[src/rtl/remote_link_pkg.sv]
// Shared definitions for the remote-control link receiver: field widths,
// packed command-bus layout, speed codes and FSM state encodings.
package remote_link_pkg;

  localparam int SPEED_W = 2;
  localparam int SONG_W  = 3;
  localparam int BUS_W   = SPEED_W + SONG_W + 2;

  // Bit positions inside the packed bus {dip, pause, song_sel, speed}
  localparam int BUS_SPEED_LSB = 0;
  localparam int BUS_SONG_LSB  = BUS_SPEED_LSB + SPEED_W;
  localparam int BUS_PAUSE_BIT = BUS_SONG_LSB + SONG_W;
  localparam int BUS_DIP_BIT   = BUS_PAUSE_BIT + 1;

  // Speed codes, shared with the fan-speed FSM
  localparam logic [SPEED_W-1:0] SPEED_OFF  = 2'd0;
  localparam logic [SPEED_W-1:0] SPEED_LOW  = 2'd1;
  localparam logic [SPEED_W-1:0] SPEED_MED  = 2'd2;
  localparam logic [SPEED_W-1:0] SPEED_HIGH = 2'd3;

  // Receiver FSM states
  localparam logic [1:0] ST_IDLE    = 2'd0;
  localparam logic [1:0] ST_SETTLE  = 2'd1;
  localparam logic [1:0] ST_ACK     = 2'd2;
  localparam logic [1:0] ST_RELEASE = 2'd3;

  typedef struct packed {
    logic              dip;
    logic              pause;
    logic [SONG_W-1:0] song_sel;
    logic [SPEED_W-1:0] speed;
  } cmd_bus_t;

  // Assemble the command bus in its canonical bit order
  function automatic cmd_bus_t pack_bus(input logic [SPEED_W-1:0] speed,
                                        input logic [SONG_W-1:0]  song_sel,
                                        input logic               pause,
                                        input logic               dip);
    cmd_bus_t b;
    b.speed    = speed;
    b.song_sel = song_sel;
    b.pause    = pause;
    b.dip      = dip;
    return b;
  endfunction

endpackage

[src/rtl/remote_link_rx_sync_2ff.sv]
// Two-flop synchroniser for a bundle of asynchronous level signals.
// Both stages clear to 0 on reset so a held request is re-seen only after refill.
module sync_2ff #(
  parameter int unsigned W = 1
) (
  input  logic         clk,
  input  logic         rst_n,
  input  logic [W-1:0] i_d,
  output logic [W-1:0] o_q
);

  logic [W-1:0] r_meta;
  logic [W-1:0] r_sync;

  // Two back-to-back capture stages to resolve metastability
  always_ff @(posedge clk or negedge rst_n) begin
    if (!rst_n) begin
      r_meta <= '0;
      r_sync <= '0;
    end else begin
      r_meta <= i_d;
      r_sync <= r_meta;
    end
  end

  assign o_q = r_sync;

endmodule

[src/rtl/remote_link_rx.sv]
// Remote-control link receiver: synchronises the remote's request and command
// bus, waits for the bus to settle, latches the fields and completes a
// four-phase req/ack handshake.
// Optional feature macro: REMOTE_RX_TIMEOUT_EN (abandon a frame whose bus never
// settles within TIMEOUT_CYCLES, pulse frame_err, re-arm only after req low).
module remote_link_rx #(
  parameter int unsigned STABLE_CYCLES  = 8,
  parameter int unsigned TIMEOUT_CYCLES = 1000000,
  parameter int unsigned CNT_W          = 8
) (
  input  logic             clk,
  input  logic             rst_n,
  input  logic             data_request,
  input  logic [1:0]       speed_in,
  input  logic [2:0]       song_sel_in,
  input  logic             pause_in,
  input  logic             dip_in,
  output logic             data_ack,
  output logic [1:0]       speed,
  output logic [2:0]       song_sel,
  output logic             pause,
  output logic             dip,
  output logic             cmd_valid,
  output logic             speed_chg,
  output logic             song_chg,
  output logic             pause_chg,
  output logic             frame_err,
  output logic [CNT_W-1:0] frame_cnt
);

  import remote_link_pkg::*;

  localparam int unsigned CW = $clog2(STABLE_CYCLES + 1);
  localparam logic [CW-1:0] STABLE_LAST = CW'(STABLE_CYCLES - 1);

  // Synchronised request and command bus
  logic [BUS_W:0] w_async;
  logic [BUS_W:0] w_sync;
  logic           w_req;
  cmd_bus_t       w_bus;

  assign w_async = {data_request, pack_bus(speed_in, song_sel_in, pause_in, dip_in)};

  sync_2ff #(.W(BUS_W + 1)) u_sync (
    .clk   (clk),
    .rst_n (rst_n),
    .i_d   (w_async),
    .o_q   (w_sync)
  );

  assign w_req = w_sync[BUS_W];
  assign w_bus = cmd_bus_t'(w_sync[BUS_W-1:0]);

  // FSM and datapath registers
  logic [1:0]         r_state;
  logic [CW-1:0]      r_cnt;
  cmd_bus_t           r_ref;
  logic               r_data_ack;
  logic [SPEED_W-1:0] r_speed;
  logic [SONG_W-1:0]  r_song_sel;
  logic               r_pause;
  logic               r_dip;
  logic               r_cmd_valid;
  logic               r_speed_chg;
  logic               r_song_chg;
  logic               r_pause_chg;
  logic               r_frame_err;
  logic [CNT_W-1:0]   r_frame_cnt;

  logic [1:0] w_nxt_state;
  logic       w_match;
  logic       w_latch;
  logic       w_timeout;
  logic       w_tmo_hit;
  logic       w_armed;

  assign w_match = (w_bus == r_ref);

`ifdef REMOTE_RX_TIMEOUT_EN
  localparam int unsigned TW = $clog2(TIMEOUT_CYCLES + 1);
  logic [TW-1:0] r_tmr;
  logic          r_armed;

  // Count cycles spent in SETTLE; cleared in every other state
  always_ff @(posedge clk or negedge rst_n) begin
    if (!rst_n) begin
      r_tmr <= '0;
    end else if (r_state == ST_SETTLE) begin
      r_tmr <= r_tmr + TW'(1);
    end else begin
      r_tmr <= '0;
    end
  end

  // After a timeout, ignore the still-high request until the remote drops it
  always_ff @(posedge clk or negedge rst_n) begin
    if (!rst_n) begin
      r_armed <= 1'b1;
    end else if (w_timeout) begin
      r_armed <= 1'b0;
    end else if ((r_state == ST_IDLE) && !w_req) begin
      r_armed <= 1'b1;
    end else begin
      r_armed <= r_armed;
    end
  end

  assign w_tmo_hit = (r_state == ST_SETTLE) && (r_tmr == TW'(TIMEOUT_CYCLES - 1));
  assign w_armed   = r_armed;
`else
  logic w_unused_tmo;
  assign w_unused_tmo = |TIMEOUT_CYCLES;
  assign w_tmo_hit    = 1'b0;
  assign w_armed      = 1'b1;
`endif

  // Next-state decode; a mismatch on the would-be latch cycle restarts settling
  always_comb begin
    w_nxt_state = r_state;
    w_latch     = 1'b0;
    w_timeout   = 1'b0;
    case (r_state)
      ST_IDLE: begin
        if (w_req && w_armed) begin
          w_nxt_state = ST_SETTLE;
        end else begin
          w_nxt_state = ST_IDLE;
        end
      end
      ST_SETTLE: begin
        if (!w_req) begin
          w_nxt_state = ST_IDLE;
        end else if (w_match && (r_cnt == STABLE_LAST)) begin
          w_latch     = 1'b1;
          w_nxt_state = ST_ACK;
        end else if (w_tmo_hit) begin
          w_timeout   = 1'b1;
          w_nxt_state = ST_RELEASE;
        end else begin
          w_nxt_state = ST_SETTLE;
        end
      end
      ST_ACK: begin
        if (!w_req) begin
          w_nxt_state = ST_RELEASE;
        end else begin
          w_nxt_state = ST_ACK;
        end
      end
      ST_RELEASE: begin
        w_nxt_state = ST_IDLE;
      end
      default: begin
        w_nxt_state = ST_IDLE;
      end
    endcase
  end

  // State, stability counter, reference sample and acknowledge
  always_ff @(posedge clk or negedge rst_n) begin
    if (!rst_n) begin
      r_state    <= ST_IDLE;
      r_cnt      <= '0;
      r_ref      <= '0;
      r_data_ack <= 1'b0;
    end else begin
      r_state    <= w_nxt_state;
      // ack rises the cycle after the latch and drops on the ACK exit edge
      r_data_ack <= (r_state == ST_ACK) && w_req;
      if ((r_state == ST_SETTLE) && w_match) begin
        r_cnt <= r_cnt + CW'(1);
        r_ref <= r_ref;
      end else begin
        r_cnt <= '0;
        r_ref <= w_bus;
      end
    end
  end

  // Latch accepted fields, change strobes and frame counter
  always_ff @(posedge clk or negedge rst_n) begin
    if (!rst_n) begin
      r_speed     <= SPEED_OFF;
      r_song_sel  <= '0;
      r_pause     <= 1'b0;
      r_dip       <= 1'b0;
      r_cmd_valid <= 1'b0;
      r_speed_chg <= 1'b0;
      r_song_chg  <= 1'b0;
      r_pause_chg <= 1'b0;
      r_frame_err <= 1'b0;
      r_frame_cnt <= '0;
    end else begin
      r_frame_err <= w_timeout;
      if (w_latch) begin
        r_cmd_valid <= 1'b1;
        r_speed_chg <= (w_bus.speed != r_speed);
        r_song_chg  <= (w_bus.song_sel != r_song_sel);
        r_pause_chg <= (w_bus.pause != r_pause);
        r_speed     <= w_bus.speed;
        r_song_sel  <= w_bus.song_sel;
        r_pause     <= w_bus.pause;
        r_dip       <= w_bus.dip;
        r_frame_cnt <= r_frame_cnt + CNT_W'(1);
      end else begin
        r_cmd_valid <= 1'b0;
        r_speed_chg <= 1'b0;
        r_song_chg  <= 1'b0;
        r_pause_chg <= 1'b0;
      end
    end
  end

  assign data_ack  = r_data_ack;
  assign speed     = r_speed;
  assign song_sel  = r_song_sel;
  assign pause     = r_pause;
  assign dip       = r_dip;
  assign cmd_valid = r_cmd_valid;
  assign speed_chg = r_speed_chg;
  assign song_chg  = r_song_chg;
  assign pause_chg = r_pause_chg;
  assign frame_err = r_frame_err;
  assign frame_cnt = r_frame_cnt;

endmodule
[config.mk]
export PLATFORM = ihp-sg13g2
export DESIGN_NAME = remote_link_rx
export DESIGN_NICKNAME = d
export VERILOG_FILES = /design/src/rtl/remote_link_pkg.sv /design/src/rtl/remote_link_rx_sync_2ff.sv /design/src/rtl/remote_link_rx.sv
export SDC_FILE = /design/constraint.sdc
export NUM_CORES = 1
export LEC_CHECK = 0
export BUFFER_PORTS_ARGS = -buffer_cell sg13g2_buf_1
export CAP_MARGIN = 25
export CORE_ASPECT_RATIO = 0.8
export CORE_MARGIN = 24
export CORE_UTILIZATION = 40
export DETAILED_ROUTE_END_ITERATION = 6
export SLEW_MARGIN = 20
export SYNTH_ARGS = -nofsm -noshare
export SYNTH_HDL_FRONTEND = slang
export SYNTH_SLANG_ARGS = --single-unit
[constraint.sdc]
create_clock -name clk -period 1.7 [get_ports clk]
set_input_delay 0 -clock clk [delete_from_list [all_inputs] [get_ports clk]]
set_output_delay 0 -clock clk [all_outputs]
set_load 0.01 [all_outputs]
==> results.sh, run 1 <==
export IMPL_status="finished clean"
export IMPL_synth_cell_type_count=24
export IMPL_period_minus_slack_ps=1281
export IMPL_p_clk_share_pct=21.8
export IMPL_grtUsagemetal3_pct=6.281
export IMPL_first_pass_iters=4
export IMPL_ff2ff_setup_slack_ps=420
export IMPL_worstSetupStartpoint="r_cnt[0]"
export IMPL_cts_resized=0
export IMPL_drt_initial_drc_count=35
export IMPL_synth_avg_cell_area_um2=25.12
export IMPL_numCtsBuffers=9
export IMPL_drive_gt1_share_pct=7.330
export IMPL_hold_ws_ps=77.83
export IMPL_critPathSlowestCell="or2_1"
export IMPL_cp_max_fo=8
export IMPL_p_int_mw=1.795
export IMPL_n_fill_cell=463
export IMPL_n_tap_cell=0
export IMPL_drcViolationCount=0
export IMPL_critical_path_class="reg2reg"
export IMPL_gr_usage_metal4_pct=0
export IMPL_grt_pass1_wl_mm=7.711
export IMPL_die_area_mm2=0.01977
export IMPL_synth_nets=146
export IMPL_die_w_um=151.3
export IMPL_synthToLayoutAreaGrowth_pct=14.92
export IMPL_p_sw_share_pct=13.79
export IMPL_rsz0062_at_grt="no"
export IMPL_clock_fmax_mhz=780.5
export IMPL_cp_arrival_ps=1400
export IMPL_yosysWarnings=1
export IMPL_clk_latency_ps=240
export IMPL_end_kind="flop"
export IMPL_grt_max_degree=9
export IMPL_diodes=0
export IMPL_synth_ff_type="dfrbpq_1"
export IMPL_slew_violations=0
export IMPL_combPwrFrac_pct=2.7
export IMPL_final_util_pct=47.93
export IMPL_hold_viol=0
export IMPL_layout_nets=196
export IMPL_ios=31
export IMPL_clock_sinks=49
export IMPL_relSlewSlack_pct=90.45
export IMPL_cts_path_max_buffers=2
export IMPL_metal2_usage_pct=8.315
export IMPL_power_mw=2.083
export IMPL_vias=1093
export IMPL_grt_overflow=0
export IMPL_finalSetupViolCount=0
export IMPL_tritoncts="done"
export IMPL_fin_tns_setup_ps=0
export IMPL_synth_cells=136
export IMPL_clk_pin_slew_worst_paths_ps=50
export IMPL_hp_class="in2async"
export IMPL_grt_total_usage_pct=3.597
export IMPL_p_per_area_mw_per_mm2=530.5
export IMPL_r2r_start="r_cnt[0]"
export IMPL_grt_antenna_before_repair=0
export IMPL_ys_ff_latch=49
export IMPL_cts_htree_levels=3
export IMPL_netlist_area_mm2=0.003417
export IMPL_busiest_layer="Metal2"
export IMPL_cp_required_ps=1820
export IMPL_drv_fanout=0
export IMPL_numPortBuffers=29
export IMPL_viasPerCell=5.723
export IMPL_initial_core_util_pct=41.71
export IMPL_p_sw_mw=0.2873
export IMPL_hpwl_mm=3.628
export IMPL_critical_path_max_stage_delay_ps=230
export IMPL_seq_area_frac_synth_pct=70.26
export IMPL_die_height_um=130.7
export IMPL_cts_root_buf="buf_4"
export IMPL_pwr_share_seq_pct=75.5
export IMPL_vdd_ir_drop_max_mv=2.080
export IMPL_fin_skew_ps=6.257
export IMPL_min_period_over_period_pct=75.36
export IMPL_drv_cap=0
export IMPL_antenna_left=0
export IMPL_first_global_vias=1194
export IMPL_core_area_mm2=0.008192
export IMPL_worst_pin_slew_ps=239.3
export IMPL_p_leak_nw=286.8
export IMPL_routed_wl_mm=4.857
export IMPL_holdBufCountCts=8
export IMPL_path_cells="nand3_1, or2_1, nor4_2, buf_1, mux2_1"
export IMPL_gp_congestion=0.4825
export IMPL_std_cell_rows=21
export IMPL_cts_setup_buffers=0
export IMPL_post_drt_wl_per_cell_um=25.43
export IMPL_start_kind="flop"
==> power groups by stage <==
stage | Clock, mW | Sequential, mW | Combinational (mW)
2_1_floorplan | 0 | 1.59 | 0.0239
3_3_place_gp | 0 | 1.59 | 0.0449
3_5_place_dp | 0 | 1.59 | 0.0459
4_1_cts | 0.471 | 1.57 | 0.0572
5_1_grt | 0.517 | 1.57 | 0.0628
6_report | 0.455 | 1.57 | 0.0565
==> layout by cell type (no fill, tap or decap) <==
cell type      instances
a21oi_1                2
and2_1                 4
and3_1                 1
buf_1                 42
buf_4                  9
dfrbpq_1              49
dlygate4sd3_1          8
inv_1                  9
mux2_1                 7
nand2_1                4
nand2b_1               2
nand3_1                3
nand4_1                5
nor2_1                 2
nor2b_1                3
nor3_1                 3
nor4_1                 7
nor4_2                 1
or2_1                  1
or2_2                  1
or3_2                  2
or4_2                  1
tielo                  1
xnor2_1               13
xor2_1                11
==> Yosys cell counts, drive strengths merged (3+ instances only) <==
cell type	n	area (um2)
nor2b	3	27.22
xnor2	13	188.7
nand4	5	54.43
mux2	7	127.0
nor4	8	97.98
dfrbpq	49	2400
and2	4	36.29
buf	11	94.35
nor3	3	27.22
xor2	11	159.7
nand2	4	29.03
nand3	3	27.22
==> final cells by class <==
type                    instances  area, um2  area share, %
clock buffers                   9      130.6          3.327
repair buffers                 50      435.5          11.09
inverters                       2      10.89         0.2773
flip-flops and latches         49       2400          61.14
tie cells                       1      7.258         0.1848
multi-input cells              73      903.6          23.01
clock inverters                 7      38.10         0.9704
==> critical path, delay by kind of cell (launching register included) <==
family	cells	cell delay, ps
buffers and inverters	1	180
multiplexers	1	190
flip-flops	1	220
AND/OR/NAND/NOR	3	570
==> stage by stage <==
step	area, um2	worst slack [ps]	std cells
2_1_floorplan	3417	428.7	136
3_3_place_gp	3627	478.5	167
3_5_place_dp	3627	425.0	167
4_1_cts	3926	409.1	191
5_1_grt	3926	321.7	191
6_report	3926	418.8	191
==> routing by layer <==
layer	share of wire, %	routed length (um)
Metal2	50	2441
Metal3	49	2382
Metal4	0.68	33
Metal5	0	0
==> state kept, by name (all words and copies together), names as in the netlist <==
register,cells
dip,1
speed_chg,1
pause_chg,1
speed,2
cmd_valid,1
u_sync.o_q,8
frame_cnt,8
data_ack,1
r_state,2
r_cnt,4
r_ref,7
song_chg,1
u_sync.r_meta,8
song_sel,3
pause,1
==> logic make-up after synthesis <==
group | count (synthesis) | share of synthesized area, %
multiplexers | 7 | 3.717
flip-flops | 49 | 70.26
AND/OR/NAND/NOR | 40 | 12.00
AO/OA/AOI/OAI | 2 | 0.5311
buffers and inverters | 13 | 3.080
XOR/XNOR | 24 | 10.20
other | 1 | 0.2124
==> worst paths after layout <==
path                                    endpoint  cells after the start
worst min register to register     u_sync.o_q[4]                      0
worst max-delay path                         dip                      5
worst max register to register               dip                      5
worst min-delay path            u_sync.r_meta[6]                      1
min in group clk                   u_sync.o_q[4]                      0
max in group asynchronous           frame_cnt[5]                      3
(Power assumes the default switching activity.)
==> run 2, diff against run 1 <==
==> constraint.sdc (replaced) <==
create_clock -name clk -period 1.3 [get_ports clk]
set_input_delay 0 -clock clk [delete_from_list [all_inputs] [get_ports clk]]
set_output_delay 0 -clock clk [all_outputs]
set_load 0.01 [all_outputs]
==> run 2 against run 1 <==
Against the previous run:
- setup slack lost 350 ps
- clock-buffer cell count stayed put
- hold slack lost 20 ps
- non-clock buffer count grew 2
- via count shrank 4.4%
- core utilization rose by 0.64 points
- total power grew 31%
- critical path type unchanged
==> results.sh, run 2 (synthesis gave the netlist of run 1 again) <==
export IMPL_clk_latency_ps=230
export IMPL_cts_htree_levels=3
export IMPL_cp_max_fo=6
export IMPL_p_leak_nw=283.8
export IMPL_setup_ws_ps=73.13
export IMPL_rsz0062_at_grt="yes"
export IMPL_clk_pin_slew_worst_paths_ps=50
export IMPL_p_per_area_mw_per_mm2=684.3
export IMPL_final_util_pct=48.57
export IMPL_grt_antenna_before_repair=0
export IMPL_std_cell_rows=21
export IMPL_cts_root_buf="buf_4"
export IMPL_clock_sinks=49
export IMPL_start_kind="flop"
export IMPL_ios=31
export IMPL_n_tap_cell=0
export IMPL_die_area_mm2=0.01977
export IMPL_hold_viol=0
export IMPL_grt_pass1_wl_mm=7.704
export IMPL_initial_core_util_pct=41.71
export IMPL_hpwl_mm=3.731
export IMPL_first_global_vias=1178
export IMPL_cp_required_ps=1400
export IMPL_pre_cts_slack_ps=108.4
export IMPL_min_period_over_period_pct=94.37
export IMPL_cts_path_max_buffers=2
export IMPL_numPortBuffers=29
export IMPL_vdd_ir_drop_max_mv=8.622
export IMPL_numCtsBuffers=9
export IMPL_die_height_um=130.7
export IMPL_worst_pin_slew_ps=227.5
export IMPL_clock_fmax_mhz=815.1
export IMPL_final_cell_mix="dfrbpq_1, buf_1, xnor2_1, xor2_1, buf_4"
export IMPL_grt_total_usage_pct=3.528
export IMPL_tritoncts="done"
export IMPL_die_w_um=151.3
export IMPL_layout_nets=198
export IMPL_regArea_mm2=0.002400
export IMPL_first_pass_iters=4
export IMPL_status="finished clean"
export IMPL_hp_class="in2async"
export IMPL_grt_max_degree=9
export IMPL_drcViolationCount=0
export IMPL_relSlewSlack_pct=90.93
export IMPL_core_area_mm2=0.008192
export IMPL_period_minus_slack_ps=1227
export IMPL_drive_gt1_share_pct=9.845
export IMPL_grt_overflow=0
export IMPL_dp_cells=167
export IMPL_layout_commonest_cell="dfrbpq_1"
export IMPL_cp_arrival_ps=1330
export IMPL_critical_path_class="reg2reg"
export IMPL_slew_violations=0
export IMPL_finalSetupViolCount=0
export IMPL_n_fill_cell=462
export IMPL_drt_initial_drc_count=28
export IMPL_post_drt_wl_per_cell_um=25.68
export IMPL_multi_input_area_um2=914.5
export IMPL_gp_congestion=0.4829
export IMPL_end_kind="flop"
export IMPL_antenna_left=0
export IMPL_routed_wl_mm=4.956
export IMPL_drv_cap=0
export IMPL_synthToLayoutAreaGrowth_pct=16.46
export IMPL_fin_skew_ps=5.390
export IMPL_diodes=0
export IMPL_drv_fanout=0
export IMPL_vias=1045
export IMPL_viasPerCell=5.415
export IMPL_final_cell_count_no_fill=193
==> run 2: path summary, 6_finish.rpt <==
check	cells past startpoint	from	slack, ps	end
setup / recovery	5	u_sync.o_q[3]	70	frame_cnt[2]
hold / removal	1	rst_n	60	r_cnt[1]
setup reg to reg	5	u_sync.o_q[3]	70	frame_cnt[2]
hold reg to reg	0	u_sync.r_meta[7]	190	u_sync.o_q[7]
max in group asynchronous	3	rst_n	830	cmd_valid
min in group clk	0	u_sync.r_meta[7]	190	u_sync.o_q[7]
==> run 2: power breakdown <==
part           switching [mW]  total, mW  internal (mW)
Clock                   0.318      0.590          0.271
Combinational          0.0408     0.0777         0.0368
Sequential             0.0131       2.06           2.04
==> run 2: final cells by class <==
class | instances | share of cell area, %
Timing Repair Buffer | 52 | 11.99
Tie cell | 1 | 0.1824
Clock buffer | 9 | 3.283
Multi-Input combinational cell | 73 | 22.98
Clock inverter | 7 | 0.9576
Inverter | 2 | 0.2736
Sequential cell | 49 | 60.33
==> run 2: worst max-delay path, stage by stage (launching register included) <==
cell and delay [ps]:
dfrbpq_1 230, xnor2_1 130, nand4_1 190, buf_1 170
nor4_1 240, xor2_1 150
==> run 2: layer usage <==
metal | vias to the layer above | track usage, % | wire [um]
Metal5 | - | 0 | 0
Metal1 | 602 | - | -
Metal3 | 4 | 6.004 | 2330
Metal2 | 439 | 8.360 | 2608
Metal4 | 0 | 0 | 16
==> run 2: stage by stage <==
step	setup TNS (ps)	area [um2]	hold slack [ps]	power [mW]
after floorplan	0	3417	32.23	2.110
after global placement	0	3651	85.00	2.141
after detailed placement	0	3651	83.98	2.143
after CTS	0	3950	65.97	2.743
after global routing	-24.66	3979	66.17	2.799
final	0	3979	57.41	2.723
==> run 2: what timing repair did <==
action | CTS | global route
setup buffers | 0 | 2
hold buffers | 8 | 0
resized for setup | 0 | 2
hold endpoints to repair | 8 | 0
setup endpoints to repair | 0 | 8
==> run 3, diff against run 2 <==
--- a/config.mk
+++ b/config.mk
@@ -5,6 +5,7 @@
 export SDC_FILE = /design/constraint.sdc
 export NUM_CORES = 1
 export LEC_CHECK = 0
+export ABC_AREA = 1
 export BUFFER_PORTS_ARGS = -buffer_cell sg13g2_buf_1
 export CAP_MARGIN = 25
 export CORE_ASPECT_RATIO = 0.8
==> run 3 against run 2 <==
Against the previous run:
- clock-buffer cell count unchanged
- register-to-register slack improved by 40 ps
- global-route usage up 0.29 points
- critical endpoint is now frame_cnt[0]
- wire length increased by 7.4%
- highest routed layer unchanged
==> results.sh, run 3 <==
export IMPL_numCtsBuffers=9
export IMPL_netlist_area_mm2=0.003609
export IMPL_die_area_mm2=0.02050
export IMPL_p_int_mw=2.353
export IMPL_cp_top_family="simple AND/OR/NAND/NOR gates"
export IMPL_crit_path_frequent_cell="buf_1"
export IMPL_gp_congestion=0.4955
export IMPL_critPathBufInv=3
export IMPL_routed_wl_mm=5.321
export IMPL_critical_path_max_stage_delay_ps=210
export IMPL_vias=1302
export IMPL_min_period_over_period_pct=91.00
export IMPL_p_per_area_mw_per_mm2=657.6
export IMPL_grt_max_degree=9
export IMPL_drive_gt1_share_pct=7.287
export IMPL_fin_tns_setup_ps=0
export IMPL_initial_core_util_pct=42.86
export IMPL_relSlewSlack_pct=88.73
export IMPL_grt_antenna_before_repair=0
export IMPL_regArea_mm2=0.002400
export IMPL_final_cell_mix="nand2_1, dfrbpq_1, buf_1, inv_1, xnor2_1"
export IMPL_synth_common_cells="nand2_1, dfrbpq_1, xnor2_1"
export IMPL_path_cells="nand2_2, inv_4, nand3_1, nor2_2, nand4_1, buf_1, buf_1, xnor2_1"
export IMPL_hpwl_mm=3.906
export IMPL_die_height_um=133.0
export IMPL_worst_pin_slew_ps=282.7
export IMPL_clk_latency_ps=240
export IMPL_drv_fanout=0
export IMPL_hold_viol=0
export IMPL_start_kind="flop"
export IMPL_synth_cell_type_count=23
export IMPL_p_sw_share_pct=14.12
export IMPL_core_area_mm2=0.008421
export IMPL_cts_htree_levels=3
export IMPL_p_leak_nw=284.5
export IMPL_yosysWarnings=1
export IMPL_cts_root_buf="buf_4"
export IMPL_layout_commonest_cell="nand2_1"
export IMPL_synth_nets=197
export IMPL_drv_cap=0
export IMPL_first_global_vias=1360
export IMPL_synth_area_leaders="dfrbpq_1, nand2_1, xnor2_1"
export IMPL_finalSetupViolCount=0
export IMPL_clk_pin_slew_worst_paths_ps=50
export IMPL_antenna_left=0
export IMPL_status="finished clean"
export IMPL_synth_top_area_share_pct=66.52
export IMPL_period_minus_slack_ps=1183
export IMPL_grt_overflow=0
export IMPL_p_sw_mw=0.3870
export IMPL_clock_fmax_mhz=845.3
export IMPL_synth_ff_type="dfrbpq_1"
export IMPL_hp_class="in2async"
export IMPL_fin_skew_ps=5.873
export IMPL_drt_initial_drc_count=57
export IMPL_die_w_um=154.2
export IMPL_synth_avg_cell_area_um2=19.30
export IMPL_post_drt_wl_per_cell_um=21.54
export IMPL_combPwrFrac_pct=3.0
export IMPL_vdd_ir_drop_max_mv=5.113
export IMPL_end_kind="flop"
export IMPL_yosysMostFrequentCell="nand2_1"
export IMPL_cp_max_fo=4
export IMPL_grt_total_usage_pct=3.817
export IMPL_diodes=0
export IMPL_grt_pass1_wl_mm=8.553
export IMPL_ios=31
export IMPL_cts_path_max_buffers=2
export IMPL_pwr_share_seq_pct=75.0
export IMPL_clock_sinks=49
export IMPL_drcViolationCount=0
export IMPL_hold_ws_ps=55.00
export IMPL_numPortBuffers=29
export IMPL_slew_violations=0
export IMPL_layout_nets=252
export IMPL_tritoncts="done"
export IMPL_critPathSlowestCell="dfrbpq_1"
export IMPL_critical_path_class="reg2reg"
export IMPL_n_tap_cell=0
export IMPL_p_clk_share_pct=21.9
export IMPL_ys_ff_latch=49
export IMPL_n_fill_cell=488
export IMPL_synthToLayoutAreaGrowth_pct=15.49
export IMPL_first_pass_iters=4
export IMPL_multi_input_area_mm2=0.001043
export IMPL_cp_arrival_ps=1310
export IMPL_std_cell_rows=21
export IMPL_cp_required_ps=1420
export IMPL_seq_area_frac_synth_pct=66.52
export IMPL_viasPerCell=5.271
export IMPL_synth_cells=187
export IMPL_synth_top_cell_by_area="dfrbpq_1"
-- run 3: path summary, 6_finish.rpt --
path	slack [ps]	endpoint	depth (start not counted)	startpoint
worst min-delay path	50	song_sel[2]	1	rst_n
worst max register to register	120	frame_cnt[0]	8	r_cnt[0]
min in group clk	200	u_sync.o_q[5]	0	u_sync.r_meta[5]
worst max-delay path	120	frame_cnt[0]	8	r_cnt[0]
worst min register to register	200	u_sync.o_q[5]	0	u_sync.r_meta[5]
max in group asynchronous	700	u_sync.r_meta[5]	4	rst_n
-- run 3: worst register-to-register path: cells and delay by family (launching register included) --
| kind | cells | stage delay [ps] |
|---|---|---|
| buf+inv | 3 | 240 |
| flops | 1 | 210 |
| simple gates | 4 | 520 |
| xor+xnor | 1 | 90 |
-- run 3: cell families after synthesis --
kind of cell / after synthesis / synth area share (%)
other cells: 1 / 0.2011
buf+inv: 23 / 4.374
flops: 49 / 66.52
compound gates: 4 / 1.006
xor+xnor: 20 / 8.044
simple gates: 90 / 19.86
-- run 3: timing repair --
action                     4_1_cts  5_1_grt
setup endpoints to repair        0        6
hold buffers                     8        0
gates resized for setup          0        1
setup buffers                    0        3
hold endpoints to repair         8        0
-- run 3: power groups by stage --
stage / sequential (mW) / clock, mW / combinational (mW)
floorplan: 2.08 / 0 / 0.0374
global placement: 2.08 / 0 / 0.0674
detailed placement: 2.08 / 0 / 0.0689
CTS: 2.06 / 0.626 / 0.0832
global route: 2.06 / 0.680 / 0.0936
finish: 2.06 / 0.601 / 0.0827
-- run 3: per-stage QoR --
stage	cells	util [%]	setup WS, ps	power (mW)	instance area, um2
finish	247	49.49	117.0	2.741	4168
global placement	219	45.57	141.4	2.149	3837
detailed placement	220	45.66	120.3	2.151	3845
CTS	244	49.21	83.90	2.765	4144
floorplan	187	-	290.9	2.118	3609
global route	247	49.49	-2.055	2.830	4168
-- run 3: cell type report --
type / instances / share of cell area (%)
repair buffers: 54 / 11.32
inverters: 13 / 1.828
clock buffers: 9 / 3.135
multi-input cells: 114 / 25.03
flip-flops and latches: 49 / 57.60
tie cells: 1 / 0.1741
clock inverters: 7 / 0.9142
-- run 3: routing by layer --
metal | vias to the layer above | wire length (um) | track usage [%]
Metal1 | 730 | - | -
Metal3 | 17 | 2431 | 6.396
Metal5 | - | 0 | 0
Metal4 | 0 | 97 | 0
Metal2 | 555 | 2792 | 9.178
